<file path="config.mk">
export PLATFORM = asap7
export DESIGN_NAME = instruction_fetch
export DESIGN_NICKNAME = d
export VERILOG_FILES = /design/src/rtl/instruction_fetch.sv
export SDC_FILE = /design/constraint.sdc
export NUM_CORES = 1
export LEC_CHECK = 0
export BUFFER_PORTS_ARGS = -buffer_cell BUFx2_ASAP7_75t_R
export CELL_PAD_IN_SITES_DETAIL_PLACEMENT = 0
export CELL_PAD_IN_SITES_GLOBAL_PLACEMENT = 2
export CORE_MARGIN = 0.75
export CORE_UTILIZATION = 27
export CORNER = WC
export CTS_CLUSTER_DIAMETER = 8
export DETAILED_ROUTE_END_ITERATION = 10
export GPL_TIMING_DRIVEN = 0
export PLACE_DENSITY = 0.86
export REMOVE_ABC_BUFFERS = 1
export SYNTH_ARGS = -nofsm -noshare
export SYNTH_HDL_FRONTEND = slang
export SYNTH_SLANG_ARGS = --single-unit
</file>
<file path="constraint.sdc">
# times in ps, capacitances in fF
create_clock -name clk -period 320 [get_ports clk]
set_clock_uncertainty 5 [all_clocks]
set_input_delay 32 -clock clk [delete_from_list [all_inputs] [get_ports clk]]
set_output_delay 32 -clock clk [all_outputs]
set_load 1 [all_outputs]
</file>
<file path="src/rtl/instruction_fetch.sv">
// instruction_fetch: fetches 1/2-byte instructions from RAM and hands them to execute
module instruction_fetch #(
  parameter int ADDR_WIDTH = 7,
  parameter int DATA_WIDTH = 8,
  parameter int RESET_PC = 0
) (
  input  logic                  clk,
  input  logic                  reset,
  input  logic                  run,
  output logic                  mem_en,
  output logic                  mem_read,
  output logic                  mem_write,
  output logic [ADDR_WIDTH-1:0] mem_address,
  input  logic [DATA_WIDTH-1:0] mem_data,
  output logic                  instr_valid,
  input  logic                  instr_ready,
  output logic [DATA_WIDTH-1:0] opcode,
  output logic [DATA_WIDTH-1:0] operand,
  output logic                  has_operand,
  input  logic                  jump_en,
  input  logic [ADDR_WIDTH-1:0] jump_addr,
  input  logic                  halt,
  output logic [ADDR_WIDTH-1:0] pc,
  output logic                  halted
);
  typedef enum logic [1:0] {FETCH_OP, FETCH_ARG, HOLD, HALTED} state_t;
  state_t                state_q, state_d;
  logic [ADDR_WIDTH-1:0] pc_q, pc_d;
  logic [DATA_WIDTH-1:0] opcode_q, opcode_d, operand_q, operand_d;
  logic                  has_operand_q, has_operand_d, instr_valid_q, instr_valid_d, halted_q, halted_d;
  logic                  fetch, accept, two_byte;
  assign fetch       = (state_q == FETCH_OP && run) || state_q == FETCH_ARG;
  assign accept      = state_q == HOLD && instr_ready;
  assign two_byte    = mem_data[DATA_WIDTH-1];
  assign mem_en      = fetch;
  assign mem_read    = fetch;
  assign mem_write   = 1'b0;
  assign mem_address = pc_q;
  assign pc          = pc_q;
  assign opcode      = opcode_q;
  assign operand     = operand_q;
  assign has_operand = has_operand_q;
  assign instr_valid = instr_valid_q;
  assign halted      = halted_q;
  // next-state: byte capture on fetch cycles, halt > jump > sequential on acceptance
  always_comb begin
    state_d       = state_q;
    pc_d          = pc_q;
    opcode_d      = opcode_q;
    operand_d     = operand_q;
    has_operand_d = has_operand_q;
    instr_valid_d = instr_valid_q;
    halted_d      = halted_q;
    if (state_q == FETCH_OP && run) begin
      opcode_d      = mem_data;
      operand_d     = '0;
      has_operand_d = two_byte;
      pc_d          = pc_q + ADDR_WIDTH'(1);
      state_d       = two_byte ? FETCH_ARG : HOLD;
      instr_valid_d = !two_byte;
    end else if (state_q == FETCH_ARG) begin
      operand_d     = mem_data;
      pc_d          = pc_q + ADDR_WIDTH'(1);
      state_d       = HOLD;
      instr_valid_d = 1'b1;
    end else if (accept) begin
      instr_valid_d = 1'b0;
      halted_d      = halt;
      state_d       = halt ? HALTED : FETCH_OP;
      pc_d          = (!halt && jump_en) ? jump_addr : pc_q;
    end
  end
  // state registers; reset discards any partially fetched instruction
  always_ff @(posedge clk) begin
    if (reset) begin
      state_q       <= FETCH_OP;
      pc_q          <= ADDR_WIDTH'(RESET_PC);
      opcode_q      <= '0;
      operand_q     <= '0;
      has_operand_q <= 1'b0;
      instr_valid_q <= 1'b0;
      halted_q      <= 1'b0;
    end else begin
      state_q       <= state_d;
      pc_q          <= pc_d;
      opcode_q      <= opcode_d;
      operand_q     <= operand_d;
      has_operand_q <= has_operand_d;
      instr_valid_q <= instr_valid_d;
      halted_q      <= halted_d;
    end
  end
endmodule

</file>
# After elaboration in Yosys (flattened, before gate mapping)
# Cells that the tools add are included.
dict set report totals {
  out_inout_bits 36
  word_cells 36
  ff_bits 28
}
dict set report op_classes {
  n_mux 12
  n_reduce_logical 12
  n_eq_ne 2
  n_bitwise 2
  add_sub_neg 1
}
# cell n
set ops {}
lappend ops {{$mux 7} 4}
lappend ops {{$mux 2} 5}
lappend ops {{$add 7x1->7 const B} 1}
lappend ops {{$reduce_bool 3->1} 2}
lappend ops {{$logic_and 1x1->1} 3}
lappend ops {{$mux 1} 3}
lappend ops {{$reduce_and 3->1} 1}
lappend ops {{$eq 2x1->1 const B} 1}
lappend ops {{$eq 2x2->1 const B} 1}
lappend ops {{$logic_not 1->1} 2}
lappend ops {{$logic_not 2->1} 1}
lappend ops {{$not 1->1} 2}
lappend ops {{$reduce_and 2->1} 1}
lappend ops {{$reduce_or 2->1} 1}
lappend ops {{$logic_or 1x1->1} 1}

# Longest topological paths before layout
# Gate-level depths: netlist (run 1).
dict set report logic_depth {
  word_depth 6
  depth_mapped 6
}

# Worst setup path before layout (run 1)
# OpenSTA, ideal clock, no wires.
dict set report synth_path {
  kind {reg2reg}
  start {register pc_q[0] (netlist: mem_address[0])}
  end {register pc_q[5] (netlist: mem_address[5])}
  period_less_slack_ps 353.8
  path_slack_ps -33.8
  path_stages_with_launch 7
  t_arrival_ps 340.9
  path_buffers 1
  t_required_ps 307.1
  cell_sequence {DFFHQNx1 -> NOR3x1 -> OA211x2 -> AND3x1 -> OR3x1 -> OA211x2 -> BUFx6f}
}
dict set report synth_between {
  elab_chain_len 3
}
# item line
set synth_rtl {}
lappend synth_rtl {{start, declared} 28} ;# logic [ADDR_WIDTH-1:0] pc_q, pc_d;
lappend synth_rtl {{start signal, assigned} 77} ;# pc_q <= ADDR_WIDTH'(RESET_PC);
lappend synth_rtl {{start signal, assigned} 85} ;# pc_q <= pc_d;
lappend synth_rtl {{$add 7x1->7 *} {58, 63}}
lappend synth_rtl {{$mux 7} 61} ;# end else if (state_q == FETCH_ARG) begin
lappend synth_rtl {{$mux 7 *} 54} ;# if (state_q == FETCH_OP && run) begin
# Mark *: on every way between the ends. The rest lies on a longest branch, timed or not.
# A chain may end at the register's enable or synchronous reset.

# Worst setup path after layout (run 1)
dict set report layout_path {
  start {register state_q[1]}
  end {register pc_q[5] (netlist: mem_address[5])}
}
dict set report layout_between {
  elab_chain_len 4
}
# item line
set layout_rtl {}
lappend layout_rtl {{start, declared} 27} ;# state_t state_q, state_d;
lappend layout_rtl {{start signal, assigned} 84} ;# state_q <= state_d;
lappend layout_rtl {{$eq 2x2->1 / $logic_not 2->1 (equally long branches)} {33, 54}}
lappend layout_rtl {{$logic_and 1x1->1 (on tied branches)} {33, 54}}
lappend layout_rtl {{$reduce_bool 3->1 (no line)} -}
lappend layout_rtl {{$reduce_and 2->1 (no line)} -}
# Several ways; a longest one is shown, not always the timed one.

==> results of run 1 <==
-- worst min-delay path, stage by stage --
cell and delay (ps):
BUFx2 23, BUFx2 27, NAND2x1 17, AOI211x1 21
-- power groups by stage --
stage	sequential (mW)	clock [mW]	combinational (mW)
6_report	0.0884	0.0424	0.0517
5_1_grt	0.0888	0.0457	0.0548
4_1_cts	0.0884	0.0432	0.0506
3_5_place_dp	0.0930	0	0.0382
3_3_place_gp	0.0929	0	0.0381
2_1_floorplan	0.0924	0	0.0240
-- cell families after synthesis --
kind of cell	after synthesis	share of synthesized area (%)
AOI/OAI and AO/OA	45	23.8
buffers and inverters	68	20.0
DFF	27	38.4
other	1	0.213
and+or+nand+nor	39	17.6
-- placed cells by master, fill, tap and decap left out, drive strengths merged --
master and instances:
INV 33, OR2 8, TIELO 1, OR4 1, AOI211 1, AND5 2, OA21 5, AND4 1
NOR3 1, AO21 13, AND2 2, AOI21 4, OA211 18, AO22 1, DFFHQN 27, NAND2 9
NAND3 1, AND3 4, OR3 6, BUF 95, AO32 3, NOR2 5
-- flip-flops by register name, summed over array words and instances, names as in the netlist --
name,count
instr_valid,1
state_q,2
mem_address,7
opcode,8
halted,1
operand,8
-- cell type report --
cell class | instances | share of cell area, %
Multi-Input combinational cell | 85 | 33.5
Sequential cell | 27 | 27.9
Timing Repair Buffer | 91 | 25.0
Tap cell | 64 | 6.60
Inverter | 33 | 5.36
Clock buffer | 4 | 1.50
Tie cell | 1 | 0.155
-- metrics by stage --
stage	cells	hold slack (ps)	setup WS (ps)	setup TNS, ps
4_1_cts	300	0.627	-12.2	-57.2
3_3_place_gp	264	75.0	-130	-2270
5_1_grt	305	0.619	-21.7	-176
6_report	305	4.56	-14.0	-50.1
2_1_floorplan	145	18.3	-82.4	-938
3_5_place_dp	264	75.0	-130	-2311
-- path summary, 6_finish.rpt --
| path | start | depth (start not counted) | slack (ps) | end |
|---|---|---|---|---|
| max | state_q[1]$_SDFFE_PP0P_ | 5 | -14 | mem_address[5]$_SDFFE_PP0P_ |
| max reg2reg | state_q[1]$_SDFFE_PP0P_ | 5 | -14 | mem_address[5]$_SDFFE_PP0P_ |
| min | jump_addr[2] | 4 | 5 | mem_address[2]$_SDFFE_PP0P_ |
| min reg2reg | opcode[7]$_SDFFE_PP0P_ | 2 | 95 | opcode[7]$_SDFFE_PP0P_ |
-- per-layer routing --
layer,vias to the layer above,GRT usage (%),share of wire (%)
M4,46,1.36,5.2
M1,685,-,-
M3,82,11.5,48
M6,0,0,0
M5,0,2.34,5.7
M2,830,12.2,41
M7,-,0,0
-- repair_timing --
action | in CTS | in global routing
setup endpoints to repair | 31 | 23
gates cloned | 1 | 0
resized for setup | 23 | 6
hold buffers | 15 | 2
endpoints found under the hold margin | 17 | 2
pin swaps | 8 | 8
setup buffers | 16 | 3
==> results.rst, run 1 <==
.. list-table::
   :header-rows: 1

   * - Metric
     - Value
   * - Status
     - finished, violations left
   * - Violated checks
     - negative setup slack
   * - Total vias in the final route
     - 1,643
   * - Sum of M3 wire segment lengths after detailed routing
     - 219 µm
   * - Clock input transition at the sequential cells of the worst setup and hold paths
     - 72 ps
   * - Number of cell rows
     - 32
   * - Number of violations of the max-capacitance limit
     - 0
   * - Dominant cell by count in the synthesized netlist
     - INVx1
   * - Placed standard-cell area
     - 23.7 µm²
   * - Sinks on Clock Net
     - 27
   * - Total length of routed wires
     - 459 µm
   * - Worst Setup Slack, final
     - -14.0 ps
   * - Leading post-synthesis cells by cell area
     - DFFHQNx1 (38%), BUFx2 (11%), OA211x2 (10%)
   * - Unrepaired setup endpoints after global routing
     - true
   * - Initial cell density of the core
     - 27.3%
   * - Ratio of routed vias to standard cells
     - 5.39
   * - Area Growth Syn to Fin
     - 37.9%
   * - Synthesized area
     - 20.5 µm²
   * - Critical path buffers and inverters
     - 1
   * - Combinational Power Share
     - 28.3%
   * - Hold Fails Final Rpt
     - 0
   * - Area of all sequential standard cells
     - 7.89 µm²
   * - Cell Chain, Critical Path
     - BUFx6f -> OA211x2 -> AND3x1 -> OR3x1 -> OA211x2
   * - Crit path kind
     - reg -> reg
   * - Worst IR drop on VDD
     - 1490 µV
   * - Internal power of the cells
     - 132 µW
   * - P per Cell Area
     - 6450 mW/mm²
   * - Total iterations of the first detailed-routing run
     - 2
   * - Proportion of synthesized chip area in sequential cells
     - 38.4%
   * - DP HPWL
     - 308 µm
   * - Worst setup EP type
     - flip-flop
   * - Number of DRC violations after detailed-routing iteration 0
     - 31
   * - DRC violations left
     - 0
   * - Cell class contributing the biggest share of worst-path delay
     - compound AO/OA/AOI/OAI gates
   * - Global-route wire length before repair
     - 727 µm
   * - Top_reg_cell synth
     - DFFHQNx1
   * - Vias in the first global route
     - 1,698
   * - H-tree level count
     - 1
   * - Cell taking the most area after synthesis
     - DFFHQNx1
   * - Final Setup Violations
     - 10
   * - Tmin final
     - 334 ps
   * - Clock tree from TritonCTS
     - done
   * - Residual overflow from global routing
     - 0
   * - Maximum net fanout on the critical path
     - 4
   * - Cell leakage power
     - 376 nW
   * - Core outline area
     - 75.1 µm²
   * - Post-route ant nets
     - 0
   * - DIE AREA
     - 104 µm²
   * - HP Class
     - in -> reg
   * - Width of the die
     - 10.2 µm
   * - Slowest cell on crit path
     - DFFHQNx2
   * - Cell types with the highest counts after synthesis
     - INVx1 (33), BUFx2 (32), DFFHQNx1 (27), OA211x2 (18), AO21x1 (13)
   * - Number of buffers inserted during clock tree synthesis
     - 3
   * - Top achievable clock speed
     - 2990 MHz
   * - Max-slew headroom at the worst pin
     - 54.1%
   * - Startpoint kind of the worst setup timing path
     - flip-flop
   * - Clock tree buffer depth
     - 2
   * - Final Cycle Share
     - 104%
   * - Cell at the root of the clock tree
     - BUFx2
   * - Nets
     - 263
   * - Chip height
     - 10.2 µm
   * - Yosys warning count
     - 1
   * - Synth top area share
     - 38.4%
   * - Cell count after synthesis
     - 180
   * - Design Area, Final
     - 28.3 µm²
   * - Largest stage delay, worst path
     - 112 ps
   * - Share of final-layout standard cells stronger than drive strength 1
     - 58.1%
   * - Fill count
     - 422
   * - Fraction of registers with async set or reset after synthesis
     - 0%
   * - Final Max Slew Viols
     - 0
   * - Share of the core filled with cells in the final layout
     - 37.6%
   * - Global placement routability congestion
     - 0.524
   * - Arr. time, crit path
     - 417 ps
   * - Antenna diode count
     - 0
   * - Wire length on M2
     - 189 µm
   * - Clock share of power
     - 23.2%
   * - Library cells used by synthesis
     - 24
   * - Gr usage total
     - 5.64%
   * - Multi-input combinational cell area
     - 9.46 µm²
   * - Register share of total power
     - 48.4%
   * - Syn Area/Cell
     - 0.114 µm²
   * - Required arrival time at the worst endpoint
     - 403 ps
   * - M4 routed wirelength
     - 24 µm
   * - Slew at the pin closest to its max-slew limit
     - 147 ps
   * - I/O pin count
     - 57
   * - Switching power share of the total
     - 27.3%
   * - Port buffer count
     - 55
   * - Total power consumption of the routed design
     - 182 µW
   * - Clock latency of the later-clocked register in the worst-skew pair
     - 77 ps
   * - NetSw
     - 49.8 µW
   * - Worst path most repeated cell
     - OA211x2
   * - Pin count of the biggest net entering global routing
     - 16
   * - Final routed wire length divided by cell count
     - 1.50 µm
   * - Number of storage elements in the synthesis netlist
     - 27
No activity file was read; power rests on OpenSTA's default activity.
==> inputs of run 2 (changes only) <==
--- a/config.mk
+++ b/config.mk
@@ -8,6 +8,7 @@
 export BUFFER_PORTS_ARGS = -buffer_cell BUFx2_ASAP7_75t_R
 export CELL_PAD_IN_SITES_DETAIL_PLACEMENT = 0
 export CELL_PAD_IN_SITES_GLOBAL_PLACEMENT = 2
+export CORE_ASPECT_RATIO = 1.4
 export CORE_MARGIN = 0.75
 export CORE_UTILIZATION = 27
 export CORNER = WC
==> run 2 against run 1 <==
Effect of this change:
- the run still ends with negative setup slack unresolved
- sequential cell count stayed put
- fmax fell by 3.5%
- die area up 0.36%
- first-iteration DRC count decreased by 35%
- critical endpoint unchanged
- largest cell class unchanged
==> results.rst, run 2 (synthesized netlist as in run 1, its figures left out) <==
.. list-table::
   :header-rows: 1

   * - Metric
     - Value
   * - Register share of total power
     - 47.8% (-0.6 points)
   * - Ratio of routed vias to standard cells
     - 5.32 (-1.3%)
   * - DP HPWL
     - 316 µm (+2.3%)
   * - Post-route ant nets
     - 0 (unchanged)
   * - Final Cycle Share
     - 108% (+3.8 points)
   * - Antenna diode count
     - 0 (unchanged)
   * - Nets
     - 267 (+1.5%)
   * - Worst slack at placement
     - -131 ps (-0.949 ps)
   * - Cell leakage power
     - 384 nW (+2.1%)
   * - Critical register-to-register path startpoint
     - state_q[1]$_SDFFE_PP0P_
   * - Global placement routability congestion
     - 0.527 (+0.65%)
   * - Worst IR drop on VDD
     - 1780 µV (+20%)
   * - I/O pin count
     - 57 (unchanged)
   * - Internal power of the cells
     - 135 µW (+1.9%)
   * - Pin count of the biggest net entering global routing
     - 16 (unchanged)
   * - Number of DRC violations after detailed-routing iteration 0
     - 20 (-35%)
   * - Arr. time, crit path
     - 421 ps (+4 ps)
   * - Required arrival time at the worst endpoint
     - 395 ps (-8 ps)
   * - Maximum net fanout on the critical path
     - 5 (+1)
   * - Combinational Power Share
     - 29.5% (+1.2 points)
   * - P per Cell Area
     - 6460 mW/mm² (about the same)
   * - R2R setup slack
     - -26 ps (-12 ps)
   * - Max-slew headroom at the worst pin
     - 54.8% (+0.69 points)
   * - Clock share of power
     - 22.7% (-0.5 points)
   * - Crit path kind
     - reg -> reg
   * - Total iterations of the first detailed-routing run
     - 4 (+2)
   * - Port buffer count
     - 55 (unchanged)
   * - Total vias in the final route
     - 1,696 (+3.2%)
   * - Switching power share of the total
     - 27.1% (-0.20 points)
   * - Width of the die
     - 8.86 µm (-13%)
   * - Clock tree from TritonCTS
     - done
   * - HP Class
     - in -> reg
   * - Total length of routed wires
     - 470 µm (+2.4%)
   * - Hold Crit Depth
     - 3 (-1)
   * - Placed standard-cell area
     - 24.0 µm² (+1.2%)
   * - Length in cells of the worst reg-to-reg path
     - 5 (unchanged)
   * - Initial cell density of the core
     - 27.9% (+0.65 points)
   * - Setup_tns
     - -170 ps (-120 ps)
   * - Most common cell after layout, fill and taps aside
     - BUFx2
   * - Fill count
     - 400 (-5.2%)
   * - Final routed wire length divided by cell count
     - 1.47 µm (-2.1%)
   * - H-tree level count
     - 1 (unchanged)
   * - Launch instance of the worst min-delay path
     - jump_addr[3]
   * - Number of buffers inserted during clock tree synthesis
     - 3 (unchanged)
   * - Startpoint kind of the worst setup timing path
     - flip-flop
   * - Area Growth Syn to Fin
     - 40.1%
   * - Hold Fails Final Rpt
     - 0 (unchanged)
   * - NetSw
     - 50.2 µW (+0.89%)
   * - DIE AREA
     - 105 µm² (+0.36%)
   * - Final Setup Violations
     - 14 (+4)
   * - Hold Slack
     - 3.75 ps (-0.812 ps)
   * - Residual overflow from global routing
     - 0 (unchanged)
   * - Chip height
     - 11.8 µm (+16%)
   * - Tmin final
     - 346 ps (+12.1 ps)
   * - Share of the core filled with cells in the final layout
     - 39.1% (+1.5 points)
   * - Worst setup EP type
     - flip-flop
   * - Unrepaired setup endpoints after global routing
     - true
   * - Sinks on Clock Net
     - 27 (unchanged)
   * - Gr usage total
     - 5.49% (-0.15 points)
   * - Number of violations of the max-capacitance limit
     - 0 (unchanged)
   * - Core outline area
     - 73.4 µm² (-2.3%)
   * - DRC violations left
     - 0 (unchanged)
   * - Clock tree buffer depth
     - 2 (unchanged)
   * - Clock input transition at the sequential cells of the worst setup and hold paths
     - 74 ps (+2 ps)
   * - Number of cell rows
     - 37 (+16%)
   * - Cell at the root of the clock tree
     - BUFx2
   * - Worst flop-to-flop path endpoint
     - mem_address[5]$_SDFFE_PP0P_
   * - Final Max Slew Viols
     - 0 (unchanged)
   * - Violated checks
     - negative setup slack
   * - Design Area, Final
     - 28.7 µm² (+1.6%)
   * - Slew at the pin closest to its max-slew limit
     - 145 ps (-2.22 ps)
   * - Vias in the first global route
     - 1,701 (+0.18%)
   * - Timing startpoint of the critical path
     - state_q[1]$_SDFFE_PP0P_
   * - Share of final-layout standard cells stronger than drive strength 1
     - 57.6% (-0.54 points)
   * - Worst Setup Slack, final
     - -26.1 ps (-12.1 ps)
   * - Worst min-delay path endpoint
     - mem_address[3]$_SDFFE_PP0P_
   * - Status
     - finished, violations left
   * - Global-route wire length before repair
     - 738 µm (+1.5%)
   * - Top achievable clock speed
     - 2890 MHz (-3.5%)
   * - Commonest cells after routing, fill and taps aside
     - BUFx2 (84), INVx1 (30), DFFHQNx1 (26)
   * - Clock latency of the later-clocked register in the worst-skew pair
     - 78 ps (about the same)
-- run 2: how the worst max path moves through the flow --
| stage | endpoint | slack, ps | cells after the start |
|---|---|---|---|
| 2_1_floorplan | mem_address[3]$_SDFFE_PP0P_ | -82 | 5 |
| 3_3_place_gp | mem_address[3]$_SDFFE_PP0P_ | -133 | 5 |
| 3_5_place_dp | mem_address[3]$_SDFFE_PP0P_ | -131 | 5 |
| 4_1_cts | mem_address[5]$_SDFFE_PP0P_ | -21 | 5 |
| 5_1_grt | mem_address[6]$_SDFFE_PP0P_ | -33 | 6 |
| 6_report | mem_address[5]$_SDFFE_PP0P_ | -26 | 5 |
-- run 2: power groups by stage --
stage | Combinational (mW) | Clock (mW) | Sequential (mW)
2_1_floorplan | 0.0240 | 0 | 0.0924
3_3_place_gp | 0.0382 | 0 | 0.0930
3_5_place_dp | 0.0383 | 0 | 0.0930
4_1_cts | 0.0490 | 0.0423 | 0.0886
5_1_grt | 0.0579 | 0.0445 | 0.0890
6_report | 0.0547 | 0.0421 | 0.0886
-- run 2: what timing repair did --
| action | in CTS | in global routing |
|---|---|---|
| hold buffers | 13 | 2 |
| hold endpoints to repair | 16 | 2 |
| cloned | 1 | 1 |
| pin swaps | 6 | 19 |
| setup buffers | 16 | 8 |
| resized for setup | 14 | 13 |
| setup endpoints to repair | 31 | 28 |
-- run 2: layer usage --
metal,vias up,track usage [%],wire length [µm]
M1,693,-,-
M4,24,2.98,48
M2,884,11.0,183
M3,95,11.4,223
M6,0,0,0
M5,0,1.39,15
M7,-,0,0
-- run 2: cell type report --
| type | instances | area [µm²] | area share, % |
|---|---|---|---|
| flip-flops and latches | 27 | 7.89 | 27.5 |
| repair buffers | 95 | 7.57 | 26.3 |
| multi-input cells | 85 | 9.11 | 31.7 |
| clock buffers | 4 | 0.423 | 1.47 |
| well taps | 74 | 2.16 | 7.51 |
| inverters | 33 | 1.53 | 5.33 |
| tie cells | 1 | 0.0437 | 0.152 |
-- run 2: through the flow --
step | total power [mW] | std cells
after CTS | 0.180 | 308
after floorplan | 0.116 | 145
after global placement | 0.131 | 274
final | 0.185 | 319
after global routing | 0.191 | 319
after detailed placement | 0.131 | 274
-- run 2: worst max-delay path: stages, from the launching register on --
cell and delay (ps):
DFFHQNx2 116, BUFx6f 37, OA211x2 58, AND3x1 33
OR3x1 41, OA211x2 56
==> inputs of run 3 (changes only) <==
--- a/config.mk
+++ b/config.mk
@@ -17,6 +17,7 @@
 export GPL_TIMING_DRIVEN = 0
 export PLACE_DENSITY = 0.86
 export REMOVE_ABC_BUFFERS = 1
+export SKIP_CTS_REPAIR_TIMING = 1
 export SYNTH_ARGS = -nofsm -noshare
 export SYNTH_HDL_FRONTEND = slang
 export SYNTH_SLANG_ARGS = --single-unit
==> run 3 against run 2 <==
Effect of this change:
- clock power about the same
- first-iteration DRC count unchanged
- register-to-register slack got worse by 18 ps
- the flow still finishes with violations (negative setup slack)
- global-route usage decreased by 0.55 points
- via count decreased by 1.4%
- critical path depth increased by 1
- worst hold slack improved by 2.0 ps
- largest cell class unchanged
==> results.rst, run 3 (synthesized netlist as in run 1, its figures left out) <==
.. list-table::
   :header-rows: 1

   * - Metric
     - Value
   * - Number of cell rows
     - 37 (unchanged)
   * - Final routed wire length divided by cell count
     - 1.53 µm (+4.2%)
   * - Area Growth Syn to Fin
     - 41.4%
   * - Violated checks
     - negative setup slack
   * - Status
     - finished, violations left
   * - Clock tree from TritonCTS
     - done
   * - Crit path kind
     - reg -> reg
   * - Design Area, Final
     - 29.0 µm² (+0.91%)
   * - Gr usage total
     - 4.94% (-0.55 points)
   * - Max-slew headroom at the worst pin
     - 52.8% (-2.0 points)
   * - Ratio of routed vias to standard cells
     - 5.26 (-1.0%)
   * - HP Class
     - in -> reg
   * - Worst IR drop on VDD
     - 1710 µV (-4.2%)
   * - Layer with the highest usage
     - M2
   * - Residual overflow from global routing
     - 0 (unchanged)
   * - Number of violations of the max-capacitance limit
     - 0 (unchanged)
   * - Vias in the first global route
     - 1,488 (-13%)
   * - Port buffer count
     - 55 (unchanged)
   * - Top achievable clock speed
     - 2750 MHz (-4.9%)
   * - Hold Slack
     - 5.70 ps (+1.95 ps)
   * - Slew at the pin closest to its max-slew limit
     - 151 ps (+6.34 ps)
   * - Final Setup Violations
     - 24 (+10)
   * - Cell at the root of the clock tree
     - BUFx2
   * - Global routing usage on M4
     - 2.70% (-0.28 points)
   * - Total iterations of the first detailed-routing run
     - 3 (-1)
   * - Share of final-layout standard cells stronger than drive strength 1
     - 59.0% (+1.5 points)
   * - DRC violations left
     - 0 (unchanged)
   * - Arr. time, crit path
     - 416 ps (-5 ps)
   * - Nets
     - 266 (-0.37%)
   * - Clock latency of the later-clocked register in the worst-skew pair
     - 78 ps (about the same)
   * - Slowest cell on crit path
     - DFFHQNx2
   * - Cell class contributing the biggest share of worst-path delay
     - flip-flops
   * - Maximum net fanout on the critical path
     - 6 (+1)
   * - Total length of routed wires
     - 488 µm (+3.8%)
   * - Final Cycle Share
     - 114% (+5.6 points)
   * - Setup_tns
     - -344 ps (-174 ps)
   * - M3 track utilization from global routing
     - 9.74% (-1.7 points)
   * - Unrepaired setup endpoints after global routing
     - true
   * - Clock tree buffer depth
     - 2 (unchanged)
   * - DP HPWL
     - 316 µm (unchanged)
   * - H-tree level count
     - 1 (unchanged)
   * - Chip height
     - 11.8 µm (unchanged)
   * - Width of the die
     - 8.86 µm (unchanged)
   * - GR Util M2
     - 10.3% (-0.69 points)
   * - Total vias in the final route
     - 1,673 (-1.4%)
   * - Number of buffers inserted during clock tree synthesis
     - 3 (unchanged)
   * - Startpoint kind of the worst setup timing path
     - flip-flop
   * - Hold Fails Final Rpt
     - 0 (unchanged)
   * - Global placement routability congestion
     - 0.527 (unchanged)
   * - Post-route ant nets
     - 0 (unchanged)
   * - Placed standard-cell area
     - 24.0 µm² (unchanged)
   * - Cell Chain, Critical Path
     - BUFx6f -> OA21x2 -> BUFx6f -> OR2x6 -> AOI21x1 -> OA21x2
   * - Clock input transition at the sequential cells of the worst setup and hold paths
     - 75 ps (about the same)
   * - Number of DRC violations after detailed-routing iteration 0
     - 20 (unchanged)
   * - DIE AREA
     - 105 µm² (unchanged)
   * - Pin count of the biggest net entering global routing
     - 17 (+1)
   * - Sinks on Clock Net
     - 27 (unchanged)
   * - Global-route wire length before repair
     - 658 µm (-11%)
   * - Most common cell after layout, fill and taps aside
     - BUFx2
   * - Cell leakage power
     - 385 nW (+0.35%)
   * - Critical path buffers and inverters
     - 2 (+1)
   * - Initial cell density of the core
     - 27.9% (unchanged)
   * - Worst Setup Slack, final
     - -43.9 ps (-17.8 ps)
   * - Largest stage delay, worst path
     - 129 ps (+13 ps)
   * - Core outline area
     - 73.4 µm² (unchanged)
   * - Tmin final
     - 364 ps (+17.8 ps)
   * - Share of the core filled with cells in the final layout
     - 39.5% (+0.36 points)
   * - I/O pin count
     - 57 (unchanged)
   * - Antenna diode count
     - 0 (unchanged)
   * - Final Max Slew Viols
     - 0 (unchanged)
   * - Required arrival time at the worst endpoint
     - 372 ps (-23 ps)
   * - Commonest cells after routing, fill and taps aside
     - BUFx2 (84), INVx1 (29), DFFHQNx1 (26)
   * - P per Cell Area
     - 6420 mW/mm² (-0.62%)
   * - Worst setup EP type
     - flip-flop
run 3: changes by cell type in the layout (fill, tap and decap cells not counted), sizes merged:
cell	delta
BUF	-1
run 3: power by group:
group / switching, mW / internal [mW]
registers: 0.00300 / 0.0860
logic: 0.0239 / 0.0306
clock network: 0.0242 / 0.0180
total: 0.0511 / 0.135
run 3: per-layer routing:
layer / share of wire, % / wire length (µm) / vias up
M2: 38 / 183 / 870
M4: 9.6 / 47 / 20
M7: 0 / 0 / -
M1: - / - / 690
M3: 50 / 242 / 93
M6: 0 / 0 / 0
M5: 3.1 / 15 / 0
run 3: per-stage QoR:
step           power [mW]  cells  setup WS [ps]
2_1_floorplan       0.116    145          -82.4
3_3_place_gp        0.131    274           -133
3_5_place_dp        0.131    274           -131
4_1_cts             0.171    278           -143
5_1_grt             0.192    318          -50.5
6_report            0.186    318          -43.9
run 3: cell type report:
class | instances | area [µm²]
clock buffers | 4 | 0.423
fillers | 400 | 44.4
inverters | 33 | 1.55
multi-input cells | 85 | 9.48
flip-flops and latches | 27 | 7.89
well taps | 74 | 2.16
tie cells | 1 | 0.0437
repair buffers | 94 | 7.45
run 3: path summary, 6_finish.rpt:
kind / startpoint / to / slack, ps / cells after the start
worst max-delay path: state_q[1]$_SDFFE_PP0P_ / mem_address[3]$_SDFFE_PP0P_ / -44 / 6
worst min-delay path: mem_data[7] / instr_valid$_SDFFE_PP0P_ / 6 / 4
worst max register to register: state_q[1]$_SDFFE_PP0P_ / mem_address[3]$_SDFFE_PP0P_ / -44 / 6
worst min register to register: opcode[7]$_SDFFE_PP0P_ / opcode[7]$_SDFFE_PP0P_ / 98 / 2
run 3: tightest hold or removal path, cell delays in order:
cell,delay (ps)
BUFx2,19
BUFx2,30
NAND2x2,16
AND3x1,24
